### config.mk
export PLATFORM = ihp-sg13g2
export DESIGN_NAME = wb_stage_pipe_flat
export DESIGN_NICKNAME = d
export VERILOG_FILES = /design/src/rtl/wb_stage_pipe_if.sv /design/src/rtl/wb_stage_pipe.sv /design/src/flat_wrapper.sv
export SDC_FILE = /design/constraint.sdc
export NUM_CORES = 1
export LEC_CHECK = 0
export BUFFER_PORTS_ARGS = -buffer_cell sg13g2_buf_2
export CAP_MARGIN = 20
export CELL_PAD_IN_SITES_DETAIL_PLACEMENT = 1
export CELL_PAD_IN_SITES_GLOBAL_PLACEMENT = 1
export CORE_UTILIZATION = 35
export CTS_CLUSTER_DIAMETER = 150
export CTS_CLUSTER_SIZE = 4
export DETAILED_ROUTE_END_ITERATION = 8
export PLACE_DENSITY = 0.83
export SYNTH_ARGS = -nofsm -noshare
export SYNTH_HDL_FRONTEND = slang
export SYNTH_SLANG_ARGS = --single-unit
### constraint.sdc
create_clock -name clk -period 1.15 [get_ports clk]
set_input_delay 0.115 -clock clk [delete_from_list [all_inputs] [get_ports clk]]
set_output_delay 0.115 -clock clk [all_outputs]
set_load 0.02 [all_outputs]
### src/rtl/wb_stage_pipe_if.sv
// wb_stage_pipe_if: MEM->WB capture bus and writeback/forwarding outputs of wb_stage_pipe.
interface wb_stage_pipe_if #(
  parameter int XLEN   = 64,
  parameter int REG_AW = 5,
  parameter int CNT_W  = 64
);
  localparam int AW = $clog2(XLEN / 8);
  logic              in_valid;
  logic              in_RegWrite;
  logic [1:0]        in_ResultSrc;
  logic [2:0]        in_funct3;
  logic [AW-1:0]     in_addr_lo;
  logic [REG_AW-1:0] in_rd;
  logic [XLEN-1:0]   in_alu_output;
  logic [XLEN-1:0]   in_mem_data;
  logic [XLEN-1:0]   in_pc_plus4;
  logic              stall;
  logic              flush;
  logic              wb_valid;
  logic              wb_RegWrite;
  logic [REG_AW-1:0] wb_rd;
  logic [XLEN-1:0]   write_data;
  logic              load_misaligned;
  logic [CNT_W-1:0]  retire_count;
  modport master (
    output in_valid, in_RegWrite, in_ResultSrc, in_funct3, in_addr_lo, in_rd,
           in_alu_output, in_mem_data, in_pc_plus4, stall, flush,
    input  wb_valid, wb_RegWrite, wb_rd, write_data, load_misaligned, retire_count
  );
  modport slave (
    input  in_valid, in_RegWrite, in_ResultSrc, in_funct3, in_addr_lo, in_rd,
           in_alu_output, in_mem_data, in_pc_plus4, stall, flush,
    output wb_valid, wb_RegWrite, wb_rd, write_data, load_misaligned, retire_count
  );
endinterface

### src/rtl/wb_stage_pipe.sv
// wb_stage_pipe: registered MEM/WB stage with load extraction and writeback mux.
// Optional retired-instruction counter enabled by defining WB_RETIRE_CNT_EN.
module wb_stage_pipe #(
  parameter int XLEN   = 64,
  parameter int REG_AW = 5,
  parameter int CNT_W  = 64
) (
  input logic           clk,
  input logic           reset,
  wb_stage_pipe_if.slave bus
);
  localparam int AW = $clog2(XLEN / 8);
  typedef struct packed {
    logic              valid;
    logic              reg_write;
    logic [1:0]        src;
    logic [2:0]        funct3;
    logic [AW-1:0]     addr_lo;
    logic [REG_AW-1:0] rd;
    logic [XLEN-1:0]   alu;
    logic [XLEN-1:0]   mem;
    logic [XLEN-1:0]   pc4;
    logic              mis;
  } stage_t;
  stage_t          stage_d, stage_q;
  logic [3:0]      size_mask;
  logic [XLEN-1:0] sh, load;
  logic            ill;
  function automatic logic [XLEN-1:0] ext(input logic [XLEN-1:0] v, input int w, input logic s);
    logic        [XLEN-1:0] t;
    logic signed [XLEN-1:0] a;
    t = v << (XLEN - w);
    a = $signed(t) >>> (XLEN - w);
    if (s) return a;
    return t >> (XLEN - w);
  endfunction
  always_comb begin
    size_mask = (4'd1 << bus.in_funct3[1:0]) - 4'd1;
    stage_d   = stage_q;
    if (bus.flush) begin
      stage_d.valid     = 1'b0;
      stage_d.reg_write = 1'b0;
      stage_d.mis       = 1'b0;
    end else if (!bus.stall) begin
      stage_d = '{valid: bus.in_valid, reg_write: bus.in_RegWrite, src: bus.in_ResultSrc,
                  funct3: bus.in_funct3, addr_lo: bus.in_addr_lo, rd: bus.in_rd,
                  alu: bus.in_alu_output, mem: bus.in_mem_data, pc4: bus.in_pc_plus4,
                  mis: bus.in_ResultSrc == 2'b01 && |(bus.in_addr_lo & size_mask[AW-1:0])};
    end
  end
  always_ff @(posedge clk)
    if (reset) stage_q <= '0;
    else       stage_q <= stage_d;
  // Extraction works on the registered word so the raw memory path stays off the capture edge.
  always_comb begin
    sh   = stage_q.mem >> {stage_q.addr_lo, 3'b000};
    ill  = stage_q.src == 2'b01 && (stage_q.funct3 == 3'b111 ||
           (XLEN == 32 && (stage_q.funct3 == 3'b011 || stage_q.funct3 == 3'b110)));
    load = stage_q.funct3 == 3'b000 ? ext(sh, 8, 1'b1)  :
           stage_q.funct3 == 3'b001 ? ext(sh, 16, 1'b1) :
           stage_q.funct3 == 3'b010 ? ext(sh, 32, 1'b1) :
           stage_q.funct3 == 3'b011 ? sh                :
           stage_q.funct3 == 3'b100 ? ext(sh, 8, 1'b0)  :
           stage_q.funct3 == 3'b101 ? ext(sh, 16, 1'b0) :
           stage_q.funct3 == 3'b110 ? ext(sh, 32, 1'b0) : '0;
  end
  assign bus.wb_valid        = stage_q.valid;
  assign bus.wb_rd           = stage_q.rd;
  assign bus.load_misaligned = stage_q.mis;
  assign bus.write_data      = stage_q.src == 2'b00 ? stage_q.alu :
                               stage_q.src == 2'b01 ? (ill ? '0 : load) :
                               stage_q.src == 2'b10 ? stage_q.pc4 : '0;
  assign bus.wb_RegWrite     = stage_q.valid & stage_q.reg_write & (stage_q.rd != '0) &
                               ~ill & ~stage_q.mis & (stage_q.src != 2'b11);
`ifdef WB_RETIRE_CNT_EN
  logic [CNT_W-1:0] cnt_d, cnt_q;
  always_comb cnt_d = cnt_q + CNT_W'(stage_q.valid & ~bus.stall);
  always_ff @(posedge clk)
    if (reset) cnt_q <= '0;
    else       cnt_q <= cnt_d;
  assign bus.retire_count = cnt_q;
`else
  assign bus.retire_count = '0;
`endif
endmodule

### src/flat_wrapper.sv
// flat-port wrapper written by rule: the top's interface ports become plain ports
module wb_stage_pipe_flat 
#(
  parameter int XLEN   = 64,
  parameter int REG_AW = 5,
  parameter int CNT_W  = 64
)
  (clk, reset, bus_in_valid, bus_in_RegWrite, bus_in_ResultSrc, bus_in_funct3, bus_in_addr_lo, bus_in_rd, bus_in_alu_output, bus_in_mem_data, bus_in_pc_plus4, bus_stall, bus_flush, bus_wb_valid, bus_wb_RegWrite, bus_wb_rd, bus_write_data, bus_load_misaligned, bus_retire_count);
  wb_stage_pipe_if #(.XLEN(XLEN), .REG_AW(REG_AW), .CNT_W(CNT_W)) bus_i ();
  input logic clk;
  input logic reset;
  input wire logic [$bits(bus_i.in_valid)-1:0] bus_in_valid;
  input wire logic [$bits(bus_i.in_RegWrite)-1:0] bus_in_RegWrite;
  input wire logic [$bits(bus_i.in_ResultSrc)-1:0] bus_in_ResultSrc;
  input wire logic [$bits(bus_i.in_funct3)-1:0] bus_in_funct3;
  input wire logic [$bits(bus_i.in_addr_lo)-1:0] bus_in_addr_lo;
  input wire logic [$bits(bus_i.in_rd)-1:0] bus_in_rd;
  input wire logic [$bits(bus_i.in_alu_output)-1:0] bus_in_alu_output;
  input wire logic [$bits(bus_i.in_mem_data)-1:0] bus_in_mem_data;
  input wire logic [$bits(bus_i.in_pc_plus4)-1:0] bus_in_pc_plus4;
  input wire logic [$bits(bus_i.stall)-1:0] bus_stall;
  input wire logic [$bits(bus_i.flush)-1:0] bus_flush;
  output wire logic [$bits(bus_i.wb_valid)-1:0] bus_wb_valid;
  output wire logic [$bits(bus_i.wb_RegWrite)-1:0] bus_wb_RegWrite;
  output wire logic [$bits(bus_i.wb_rd)-1:0] bus_wb_rd;
  output wire logic [$bits(bus_i.write_data)-1:0] bus_write_data;
  output wire logic [$bits(bus_i.load_misaligned)-1:0] bus_load_misaligned;
  output wire logic [$bits(bus_i.retire_count)-1:0] bus_retire_count;
  assign bus_i.in_valid = bus_in_valid;
  assign bus_i.in_RegWrite = bus_in_RegWrite;
  assign bus_i.in_ResultSrc = bus_in_ResultSrc;
  assign bus_i.in_funct3 = bus_in_funct3;
  assign bus_i.in_addr_lo = bus_in_addr_lo;
  assign bus_i.in_rd = bus_in_rd;
  assign bus_i.in_alu_output = bus_in_alu_output;
  assign bus_i.in_mem_data = bus_in_mem_data;
  assign bus_i.in_pc_plus4 = bus_in_pc_plus4;
  assign bus_i.stall = bus_stall;
  assign bus_i.flush = bus_flush;
  assign bus_wb_valid = bus_i.wb_valid;
  assign bus_wb_RegWrite = bus_i.wb_RegWrite;
  assign bus_wb_rd = bus_i.wb_rd;
  assign bus_write_data = bus_i.write_data;
  assign bus_load_misaligned = bus_i.load_misaligned;
  assign bus_retire_count = bus_i.retire_count;
  wb_stage_pipe #(.XLEN(XLEN), .REG_AW(REG_AW), .CNT_W(CNT_W)) u_core (.clk(clk), .reset(reset), .bus(bus_i));
endmodule
# Word level (Yosys, flattened, before mapping)

Index checks and enable logic that the tools add are counted.

Register bits after elaboration: 208
Latch bits: 0
Memory bits (writable): 0
Memory bits (read-only): 0
Input port bits: 211
Output and inout port bits: 136
Word-level logic and storage cells: 53
Memories kept: 0

Add/subtract/negate cells: 1
Multipliers: 0
Divide/modulo/power cells: 0
Order comparisons: 0
Equality and inequality tests: 11
Shift operators: 2
Multiplexer cells: 11
Bitwise operators: 10
Reductions and logical operators: 8

Operator list:

| kind                                              | count |
|---|---|
| 2-to-1 mux 64 bit                                 | 10 |
| >> shifter 64 x 6 -> 64 bit                       | 1 |
| 2-to-1 mux 32 bit                                 | 1 |
| == test 3 bit (second input constant)             | 4 |
| == test 3 x 2 -> 1 bit (second input constant)    | 2 |
| AND 1 bit                                         | 5 |
| nonzero test 5 bit                                | 1 |
| == test 2 x 1 -> 1 bit (second input constant)    | 2 |
| NOT 1 bit                                         | 4 |
| AND 3 bit                                         | 1 |
| == test 3 x 1 -> 1 bit (second input constant)    | 1 |
| zero test 3 bit                                   | 1 |
| OR reduction 3 bit                                | 1 |
| left shift 1 x 2 -> 3 bit (first input constant)  | 1 |
| subtractor 3 x 1 -> 3 bit (second input constant) | 1 |
| == test 2 bit (second input constant)             | 1 |
| logical AND 1 bit                                 | 2 |
| zero test 2 bit                                   | 1 |
| inequality test 2 bit (second input constant)     | 1 |
| AND reduction 2 bit                               | 1 |
| OR reduction 2 bit                                | 1 |

# Logic depth before layout (Yosys ltp)

Gate-level depths: netlist (run 1).

Depth in word-level cells: 11
Mapped depth: 9
Gate-level depth less buffers: 5

# Worst setup path after synthesis (run 1)

No wires, ideal clock.

Path kind: register -> output
Start: register u_core.stage_q[199] (netlist name)
End: output bus_write_data[32]
Data arrival time: 1.262 ns
Required time: 1.035 ns
Setup slack: -0.227 ns
Cell stages (with the launch flop): 10
Path buffers: 4
Path through: dfrbpq_1 > buf_8 > buf_16 > mux2_1 > mux4_1 > a22oi_1 > nor2b_2 > buf_8 > buf_16 > a221oi_1

Cells in the longest elaborated chain, start to end: 8

RTL lines:

| element                          | RTL line            | text |
|---|---|---|
| start: declaration               | wb_stage_pipe.sv:25 | `stage_t stage_d, stage_q;` |
| start signal: assignment         | wb_stage_pipe.sv:53 | `else stage_q <= stage_d;` |
| >> shifter 64 x 6 -> 64 bit *    | wb_stage_pipe.sv:56 | `sh = stage_q.mem >> {stage_q.addr_lo, 3'b000};` |
| 2-to-1 mux 64 bit                | wb_stage_pipe.sv:62 | `stage_q.funct3 == 3'b011 ? sh :` |
| 2-to-1 mux 64 bit                | wb_stage_pipe.sv:61 | `stage_q.funct3 == 3'b010 ? ext(sh, 32, 1'b1) :` |
| 2-to-1 mux 64 bit                | wb_stage_pipe.sv:60 | `stage_q.funct3 == 3'b001 ? ext(sh, 16, 1'b1) :` |
| 2-to-1 mux 64 bit *              | wb_stage_pipe.sv:59 | `load = stage_q.funct3 == 3'b000 ? ext(sh, 8, 1'b1) :` |
| 2-to-1 mux 64 bit * (2 in a row) | wb_stage_pipe.sv:71 | `stage_q.src == 2'b01 ? (ill ? '0 : load) :` |
| 2-to-1 mux 64 bit *              | wb_stage_pipe.sv:70 | `assign bus.write_data = stage_q.src == 2'b00 ? stage_q.alu :` |
| end: declaration                 | flat_wrapper.sv:26  | `output wire logic [$bits(bus_i.write_data)-1:0] bus_write_data;` |

Every way passes the cells marked *; elsewhere a longest branch is shown, timed or not.

# Worst setup path after layout (run 1)

Start: register u_core.stage_q[199] (netlist name)
End: output bus_write_data[61]

The elaborated chain is that of the path after synthesis.

==> results of run 1 <==
cell usage after synthesis:
library cell    n  share of area
nand3b_1        2         0.0011
mux2_1        113          0.090
a21oi_1       259           0.10
nor2b_1        16         0.0064
buf_4           1        0.00064
or3_1           8         0.0044
nor2_2          4         0.0019
nor2_1         54          0.017
nor4_1          1        0.00048
or2_1          10         0.0040
buf_1         175          0.056
buf_8           3         0.0031
tiehi           1        0.00032
buf_2          23         0.0091
dfrbpq_1      208           0.45
nand2_1       475           0.15
a221oi_1       33          0.021
nand2b_1       20         0.0079
tielo           1        0.00032
inv_1          10         0.0024
o21ai_1        30          0.012
buf_16          4         0.0079
and2_1         10         0.0040
nand3_1         9         0.0036
mux4_1          9          0.015
a22oi_1        55          0.026
nor3_1         15         0.0060
nor2b_2         1        0.00056
routing by layer:
layer | global-route usage | vias up | share of wire
Metal5 | 0 | - | 0.0018
Metal4 | 0.02470 | 35 | 0.11
Metal3 | 0.1900 | 1062 | 0.37
Metal2 | 0.3800 | 7903 | 0.51
Metal1 | - | 7125 | -
path summary, 6_finish.rpt:
check / from / to / slack, ns
hold reg to reg: u_core.stage_q[149] / u_core.stage_q[149] / 0.30
setup / recovery: u_core.stage_q[199] / bus_write_data[61] / -0.93
hold / removal: bus_stall / u_core.bus.wb_valid / 0.04
setup reg to reg: u_core.stage_q[200] / u_core.stage_q[200] / 0.19
what timing repair did:
action | CTS | global route
endpoints found under the setup margin | 65 | 65
pin swaps | 21 | 34
endpoints found under the hold margin | 205 | 0
hold buffers | 205 | 0
resized for setup | 81 | 58
setup buffers | 8 | 24
cells by family (layout without fill, tap and decap cells):
logic type / Yosys count / count (layout) / synth area share
AOI/OAI and AO/OA: 377 / 377 / 0.1618
other: 2 / 272 / 0.0006351
buffers and inverters: 216 / 947 / 0.07876
DFF: 208 / 208 / 0.4459
and+or+nand+nor: 625 / 625 / 0.2082
muxes: 122 / 122 / 0.1047
critical path: stages, from the launching register on:
cell	delay [ns]
dfrbpq_2	0.27
mux2_1	0.24
mux4_1	0.28
a22oi_1	0.16
nor2b_2	0.19
buf_8	0.12
buf_8	0.07
a221oi_1	0.09
buf_2	0.12
buf_8	0.08
power by group:
group,switching (mW),internal [mW]
clock,3.25,7.57
combinational,1.64,1.55
sequential,0.197,10.2
total,5.08,19.3
state kept, by name, summed over array words and instances (netlist names):
| name | count |
|---|---|
| u_core.bus.load_misaligned | 1 |
| u_core.bus.wb_rd | 5 |
| u_core.bus.wb_valid | 1 |
| u_core.stage_q | 201 |
final cells by class:
cell class / instances / share of cell area
multi-input combinational: 1124 / 0.3018
sequential: 208 / 0.2777
timing repair buffer: 872 / 0.2904
inverter: 10 / 0.001482
clock buffer: 65 / 0.07494
tie: 272 / 0.05374
per-stage QoR:
stage	power, mW	utilization	instances	setup TNS, ns	hold slack, ns
final	24.41	0.5690	2551	-52.96	0.03860
after global routing	24.89	0.5690	2551	-57.21	0.01164
after floorplan	11.62	-	1820	-7.961	0.1737
after global placement	12.64	0.4559	2258	-22.13	0.2833
after detailed placement	12.73	0.4562	2260	-25.21	0.2884
after CTS	23.80	0.5603	2533	-42.67	0.0005817
==> out/summary.txt, run 1 <==
status -> finished, violations left
failing checks -> negative setup slack
vias after detailed routing -> 16130
Setup Skew -> 0 ns
Worst setup EP type -> output port
Slew headroom -> 0.8823
RSZ-0062 raised after global routing -> yes
vias in the first global route -> 15800
Post-route DRC -> 0
initial antenna violation count -> 0
Metal2 wire length -> 51.26 mm
drt wl/cell -> 39.04 microns
crit path DAT -> 1.96 ns
Power Dens Cells -> 664.4 nW/um^2
H-Tree Level Count -> 3
final setup vio count -> 65
setup slack at placement -> -0.4962 ns
worst-case reg-to-reg path depth -> 4
global-route wire length before repair -> 134.9 mm
count of cell types in the netlist -> 28
Final Instance Area -> 36730 sq um
max cap viols -> 0
Req. time, crit path -> 1.03 ns
final hold vios -> 0
WHS Path Cells -> 3
Final Critical Period -> 2.076 ns
Clock Latency Late Sink -> 0.34 ns
VDD IR max -> 14660 uV
Synth warnings -> 1
Tightest Pin Transition -> 0.2951 ns
DR WL Metal4 -> 11.12 mm
Mapped Cells -> 1550
dpl hpwl -> 64.07 mm
Seq/Total Area, Yosys -> 0.4459
Metal3 Wirelength -> 37.03 mm
Leakage -> 1777 nW
DRT Wirelength -> 99.59 mm
number of diodes -> 0
gr usage total -> 0.1430
fin crit share -> 1.805
pins over their fanout limit -> 0
syn avg cell area -> 14.75 sq um
Area growth syn-to-layout -> 60.70%
clock slew at reported path FFs -> 0.02 ns
placed instance area -> 29450 sq um
flip-flop and latch count after synthesis -> 208
Sinks on Clock Net -> 208
min-delay worst type -> input pin to flip-flop
TritonCTS buffer count -> 61
Initial Utilization -> 0.3541
Fmax -> 0.4817 GHz
PnR worst setup slack -> -0.9260 ns
Initial DRC Count -> 1574
worst-path maximum fanout -> 8
die height -> 290.5 microns
largest net degree at the start of global routing -> 9
port bufs -> 282
Cell Area, Synth -> 22860 sq um
share of layout cells above drive strength 1 -> 0.2242
via/cell ratio -> 6.321
area of the multi-input gates -> 11080 sq um
Die ar. -> 84420 sq um
root buf cell -> buf_8
num tapcells -> 0
CTS tree -> built
drt pass-1 iters -> 7
Worst Path Class, Setup -> flip-flop to output port
Register Area -> 10200 sq um
commonest cells after routing, fill and taps aside -> nand2_1, buf_2, a21oi_1
# nets final -> 2760
commonest non-fill, non-tap cell in the layout -> nand2_1
gpl congestion -> 0.5927
Slew Viols, Final -> 0
CTS max path bufs -> 3
antenna viol nets, final -> 0
number of fill cells -> 4325
Core Area -> 64550 sq um
IO Count -> 347
Startpoint Class -> flip-flop
Overflow after GRT -> 0
Die Wd -> 290.5 microns
Rows -> 67
No activity file was read; power rests on OpenSTA's default activity.
==> inputs of run 2 (changes only) <==
--- a/config.mk
+++ b/config.mk
@@ -5,7 +5,6 @@
 export SDC_FILE = /design/constraint.sdc
 export NUM_CORES = 1
 export LEC_CHECK = 0
-export BUFFER_PORTS_ARGS = -buffer_cell sg13g2_buf_2
 export CAP_MARGIN = 20
 export CELL_PAD_IN_SITES_DETAIL_PLACEMENT = 1
 export CELL_PAD_IN_SITES_GLOBAL_PLACEMENT = 1
@@ -13,7 +12,8 @@
 export CTS_CLUSTER_DIAMETER = 150
 export CTS_CLUSTER_SIZE = 4
 export DETAILED_ROUTE_END_ITERATION = 8
-export PLACE_DENSITY = 0.83
+export DONT_BUFFER_PORTS = 1
+export PLACE_DENSITY = 0.72
 export SYNTH_ARGS = -nofsm -noshare
 export SYNTH_HDL_FRONTEND = slang
 export SYNTH_SLANG_ARGS = --single-unit
==> constraint.sdc (replaced) <==
create_clock -name clk -period 2.38 [get_ports clk]
set_input_delay 0.238 -clock clk [delete_from_list [all_inputs] [get_ports clk]]
set_output_delay 0.238 -clock clk [all_outputs]
set_load 0.02 [all_outputs]
==> run 2 against run 1 <==
Effect of this change:
- the flow finishes with violations (negative hold slack)
- setup slack gained 1.0 ns
- cell area decreased by 20%
- critical path depth fell by 1
- final cell count is 22% lower
- sequential share of layout area is 6.9 points higher
- routed wire length decreased by 28%
- power down 55%
- register-to-register slack gained 1.4 ns
- clock power down 53%
- clock skew did not move
- critical path type unchanged
- combinational power is 71% lower
- die area is the same
==> out/summary.txt, run 2 (synthesis gave the netlist of run 1 again) <==
status -> finished, violations left
failing checks -> negative hold slack
Req. time, crit path -> 2.14 ns (+1.11 ns)
VDD IR max -> 18420 uV (+26%)
Fmax -> 0.4429 GHz
final hold slack -> -0.01439 ns (-0.05299 ns)
final setup vio count -> 0 (-100%)
Initial Utilization -> 0.3541 (unchanged)
Post-Layout Cell Count -> 1991 (-22%)
post-layout util -> 0.4555 (-0.1135)
most frequent CP cell -> buf_1
CP delay by family, top -> buffers and inverters
IO Count -> 347 (unchanged)
Area growth syn-to-layout -> 28.65%
number of diodes -> 0 (unchanged)
root buf cell -> buf_8
total power -> 11.03 mW (-55%)
max FFs per register -> 201 (unchanged)
drt wl/cell -> 36.22 microns (-7.2%)
Slew headroom -> 0.7824 (-0.09993)
via/cell ratio -> 6.088 (-3.7%)
RSZ-0062 raised after global routing -> no
TritonCTS buffer count -> 61 (unchanged)
die height -> 290.5 microns (unchanged)
fin crit share -> 0.9486
CTS max path bufs -> 3 (unchanged)
drt pass-1 iters -> 5 (-2)
Setup TNS -> 0 ns (+52.96 ns)
largest net degree at the start of global routing -> 209 (+200)
Final Critical Period -> 2.258 ns
vias in the first global route -> 12460 (-21%)
min-delay worst type -> input pin to flip-flop
gpl congestion -> 0.5774 (-2.6%)
Rows -> 67 (unchanged)
Power Dens Cells -> 375.2 nW/um^2 (-44%)
initial antenna violation count -> 0 (unchanged)
port bufs -> 0 (-100%)
crit-path cells -> buf_4 -> buf_1 -> buf_1 -> buf_2 -> mux2_1 -> a22oi_1 -> o21ai_1 -> or2_1
Die ar. -> 84420 sq um (unchanged)
commonest non-fill, non-tap cell in the layout -> nand2_1
antenna viol nets, final -> 0 (unchanged)
Clock Latency Late Sink -> 0.33 ns (about the same)
register bank with the most flops -> u_core.stage_q
vias after detailed routing -> 12120 (-25%)
DRT Wirelength -> 72.12 mm (-28%)
share of layout cells above drive strength 1 -> 0.07032 (-0.1539)
Worst setup EP type -> output port
Die Wd -> 290.5 microns (unchanged)
Sinks on Clock Net -> 208 (unchanged)
Leakage -> 2192 nW (+23%)
pins over their fanout limit -> 0 (unchanged)
final hold vios -> 16 (+16)
Overflow after GRT -> 0 (unchanged)
dpl hpwl -> 57.06 mm (-11%)
global-route wire length before repair -> 102.1 mm (-24%)
Worst Path Class, Setup -> flip-flop to output port
Placed Cells -> 1814 (-20%)
CTS tree -> built
Initial DRC Count -> 863 (-45%)
DR WL Metal4 -> 2.196 mm (-80%)
Post-route DRC -> 0 (unchanged)
Slew Viols, Final -> 0 (unchanged)
clock slew at reported path FFs -> 0.02 ns (about the same)
crit path DAT -> 2.02 ns (+0.06 ns)
H-Tree Level Count -> 3 (unchanged)
worst-path maximum fanout -> 8 (unchanged)
num tapcells -> 0 (unchanged)
commonest cells after routing, fill and taps aside -> nand2_1, a21oi_1, tiehi
gr usage total -> 0.1075 (-0.03549)
Tightest Pin Transition -> 0.5457 ns (+0.2506 ns)
CP peak stage delay -> 0.26 ns (-0.02 ns)
Setup Skew -> 0 ns (unchanged)
Metal3 Wirelength -> 31.44 mm (-15%)
CP bufs+invs -> 4 (unchanged)
Metal2 wire length -> 38.46 mm (-25%)
setup slack at placement -> 0.2886 ns (+0.7848 ns)
CP max stage cell -> dfrbpq_1
PnR worst setup slack -> 0.1223 ns (+1.048 ns)
Core Area -> 64550 sq um (unchanged)
Startpoint Class -> flip-flop
max cap viols -> 0 (unchanged)
# nets final -> 2200 (-20%)
run 2: report_power, final:
| part | internal [mW] | switching, mW |
|---|---|---|
| registers | 4.93 | 0.0957 |
| logic | 0.382 | 0.540 |
| clock network | 3.66 | 1.43 |
run 2: what timing repair did:
| item | 4_1_cts | 5_1_grt |
|---|---|---|
| gates resized for setup | 8 | 10 |
| setup endpoints to repair | 29 | 42 |
| pin swaps | 0 | 1 |
| hold buffers | 71 | 40 |
| endpoints found under the hold margin | 73 | 40 |
| setup buffers | 0 | 1 |
run 2: layer usage:
metal / track usage / vias to the layer above / part of all wire
Metal1: - / 5995 / -
Metal2: 0.2689 / 5820 / 0.53
Metal3: 0.1690 / 301 / 0.44
Metal4: 0.002181 / 5 / 0.030
Metal5: 0 / - / 0.00031
run 2: worst paths after layout:
check / from / cells after the start / slack (ns) / end
max reg2reg: u_core.stage_q[200] / 3 / 1.60 / u_core.stage_q[200]
min: reset / 1 / -0.01 / u_core.stage_q[35]
min reg2reg: u_core.stage_q[159] / 2 / 0.29 / u_core.stage_q[159]
max: u_core.stage_q[198] / 8 / 0.12 / bus_write_data[19]
run 2: layout make-up:
class                      instances  area, sq um
sequential                       208        10190
clock buffer                      65         2752
tie                              272         1974
timing repair buffer             312         3574
multi-input combinational       1124        10860
fill                            4474        35150
inverter                          10        54.43
run 2: per-stage QoR:
step                instance area, sq um  hold WS (ns)
floorplan                          24820        0.2755
CTS                                28710     0.0002849
detailed placement                 24780        0.2910
global route                       29400     0.0004794
global placement                   24780        0.2869
finish                             29400      -0.01439
==> inputs of run 3 (changes only) <==
==> constraint.sdc (replaced) <==
create_clock -name clk -period 2.38 [get_ports clk]
set_input_delay 0.476 -clock clk [delete_from_list [all_inputs] [get_ports clk]]
set_output_delay 0.476 -clock clk [all_outputs]
set_load 0.02 [all_outputs]
==> run 3 against run 2 <==
Effect of this change:
- the run now ends clean
- setup slack got worse by 0.049 ns
- core utilization fell by 2.1 points
- sequential share of layout area up 1.7 points
- register-to-register slack improved by 0.05 ns
- clock skew unchanged
- hold slack better by 0.20 ns
- critical path type unchanged
- power fell by 0.58%
- clock power is essentially flat
- sequential cell count is the same
- final cell count shrank 4.0%
- first-iteration DRC count fell by 14%
==> out/summary.txt, run 3 (synthesis gave the netlist of run 1 again) <==
status -> completed
Die Wd -> 290.5 microns (unchanged)
gr usage total -> 0.1079 (+0.0003482)
commonest cells after routing, fill and taps aside -> nand2_1, a21oi_1, tiehi
crit path DAT -> 1.83 ns (-0.19 ns)
dpl hpwl -> 57.60 mm (+0.96%)
global-route wire length before repair -> 101.4 mm (-0.61%)
# nets final -> 2120 (-3.6%)
Area growth syn-to-layout -> 22.76%
via/cell ratio -> 6.134 (+0.77%)
vias in the first global route -> 12250 (-1.7%)
max FFs per register -> 201 (unchanged)
final setup vio count -> 0 (unchanged)
Slew Viols, Final -> 0 (unchanged)
Post-Layout Cell Count -> 1911 (-4.0%)
Placed Cells -> 1833 (+1.0%)
port bufs -> 0 (unchanged)
Tightest Pin Transition -> 0.5840 ns (+0.03833 ns)
Power Dens Cells -> 390.9 nW/um^2 (+4.2%)
worst-case reg-to-reg path depth -> 3 (unchanged)
CP peak stage delay -> 0.33 ns (+0.07 ns)
worst-path maximum fanout -> 8 (unchanged)
H-Tree Level Count -> 3 (unchanged)
clock slew at reported path FFs -> 0.02 ns (about the same)
die height -> 290.5 microns (unchanged)
root buf cell -> buf_8
CP max stage cell -> mux4_1
CP bufs+invs -> 3 (-1)
pins over their fanout limit -> 0 (unchanged)
uppermost layer routed -> Metal5
final hold vios -> 0 (-16)
WHS Path Cells -> 1 (unchanged)
Rows -> 67 (unchanged)
number of diodes -> 0 (unchanged)
Worst path depth -> 7 (-1)
VDD IR max -> 6320 uV (-66%)
Initial Utilization -> 0.3541 (unchanged)
Worst setup EP type -> output port
register bank with the most flops -> u_core.stage_q
max cap viols -> 0 (unchanged)
Overflow after GRT -> 0 (unchanged)
drt wl/cell -> 37.11 microns (+2.4%)
Sinks on Clock Net -> 208 (unchanged)
CTS max path bufs -> 3 (unchanged)
drt pass-1 iters -> 4 (-1)
CP delay by family, top -> buffers and inverters
Leakage -> 2252 nW (+2.8%)
Metal3 Wirelength -> 30.98 mm (-1.5%)
Setup TNS -> 0 ns (unchanged)
largest net degree at the start of global routing -> 209 (unchanged)
fin crit share -> 0.9691 (+0.02054)
TritonCTS buffer count -> 61 (unchanged)
number of fill cells -> 4568 (+2.1%)
min-delay worst type -> input pin to flip-flop
IO Count -> 347 (unchanged)
Reg-to-Reg Start -> u_core.stage_q[121]
Critical R2R Capture -> u_core.stage_q[121]
HP Start -> bus_flush
Setup Skew -> 0 ns (unchanged)
num tapcells -> 0 (unchanged)
commonest non-fill, non-tap cell in the layout -> nand2_1
Initial DRC Count -> 742 (-14%)
RSZ-0062 raised after global routing -> yes
Worst Path Class, Setup -> flip-flop to output port
initial antenna violation count -> 0 (unchanged)
CTS tree -> built
total power -> 10.97 mW (-0.58%)
Clock Latency Late Sink -> 0.35 ns (+0.02 ns)
Slew headroom -> 0.7671 (-0.01529)
DRT Wirelength -> 70.91 mm (-1.7%)
Req. time, crit path -> 1.90 ns (-0.24 ns)
r2r setup slk -> 1.65 ns (+0.05 ns)
Final Critical Period -> 2.307 ns (+0.04888 ns)
Die ar. -> 84420 sq um (unchanged)
antenna viol nets, final -> 0 (unchanged)
DR WL Metal4 -> 2.964 mm (+35%)
Post-route DRC -> 0 (unchanged)
Metal2 wire length -> 36.79 mm (-4.3%)
Hold Path End -> u_core.bus.load_misaligned
crit-path cells -> buf_2 -> buf_1 -> mux4_1 -> and2_1 -> a21oi_1 -> o21ai_1 -> buf_4
gpl congestion -> 0.5802 (+0.48%)
share of layout cells above drive strength 1 -> 0.09262 (+0.02231)
Startpoint Class -> flip-flop
Core Area -> 64550 sq um (unchanged)
vias after detailed routing -> 11720 (-3.3%)
Fmax -> 0.4335 GHz (-2.1%)
run 3: layout make-up:
cell class	instances	area (sq um)	share of cell area
Timing Repair Buffer	232	2148	0.07656
Tie cell	272	1974	0.07036
Inverter	10	56.25	0.002005
Multi-Input combinational cell	1124	10930	0.3896
Clock buffer	65	2752	0.09810
Sequential cell	208	10200	0.3634
run 3: routing by layer:
| metal | vias up | global-route usage |
|---|---|---|
| Metal1 | 5822 | - |
| Metal4 | 9 | 0.005629 |
| Metal2 | 5571 | 0.2690 |
| Metal3 | 321 | 0.1666 |
| Metal5 | - | 0.0008947 |
run 3: where the power goes:
group | internal [mW] | switching [mW]
logic | 0.308 | 0.522
clock network | 3.66 | 1.45
registers | 4.93 | 0.0987
run 3: per-stage QoR:
| stage | cell area [sq um] | setup WS [ns] | hold WS (ns) | utilization |
|---|---|---|---|---|
| 2_1_floorplan | 24820 | 0.6422 | 0.2755 | - |
| 3_3_place_gp | 24990 | 0.1638 | 0.2869 | 0.3871 |
| 3_5_place_dp | 24990 | 0.06275 | 0.2911 | 0.3871 |
| 4_1_cts | 27860 | -0.01142 | 0.1501 | 0.4316 |
| 5_1_grt | 28060 | -0.03457 | 0.1249 | 0.4347 |
| 6_report | 28060 | 0.07342 | 0.1836 | 0.4347 |
run 3: worst max-delay path by stage:
stage	startpoint	end
2_1_floorplan	u_core.stage_q[199]	bus_write_data[32]
3_3_place_gp	u_core.stage_q[199]	bus_write_data[12]
3_5_place_dp	u_core.stage_q[199]	bus_write_data[12]
4_1_cts	u_core.stage_q[199]	bus_write_data[12]
5_1_grt	u_core.stage_q[199]	bus_write_data[52]
6_report	u_core.stage_q[198]	bus_write_data[1]
run 3: worst reg2reg max path: stages, from the launching register on:
cell	delay, ns
dfrbpq_1	0.24
buf_1	0.20
nand2_1	0.09
a21oi_1	0.08
run 3: timing repair:
action	in CTS	in global routing
setup buffers	8	6
hold buffers	0	0
endpoints found under the setup margin	55	53
resized for setup	17	39
pin swaps	4	10
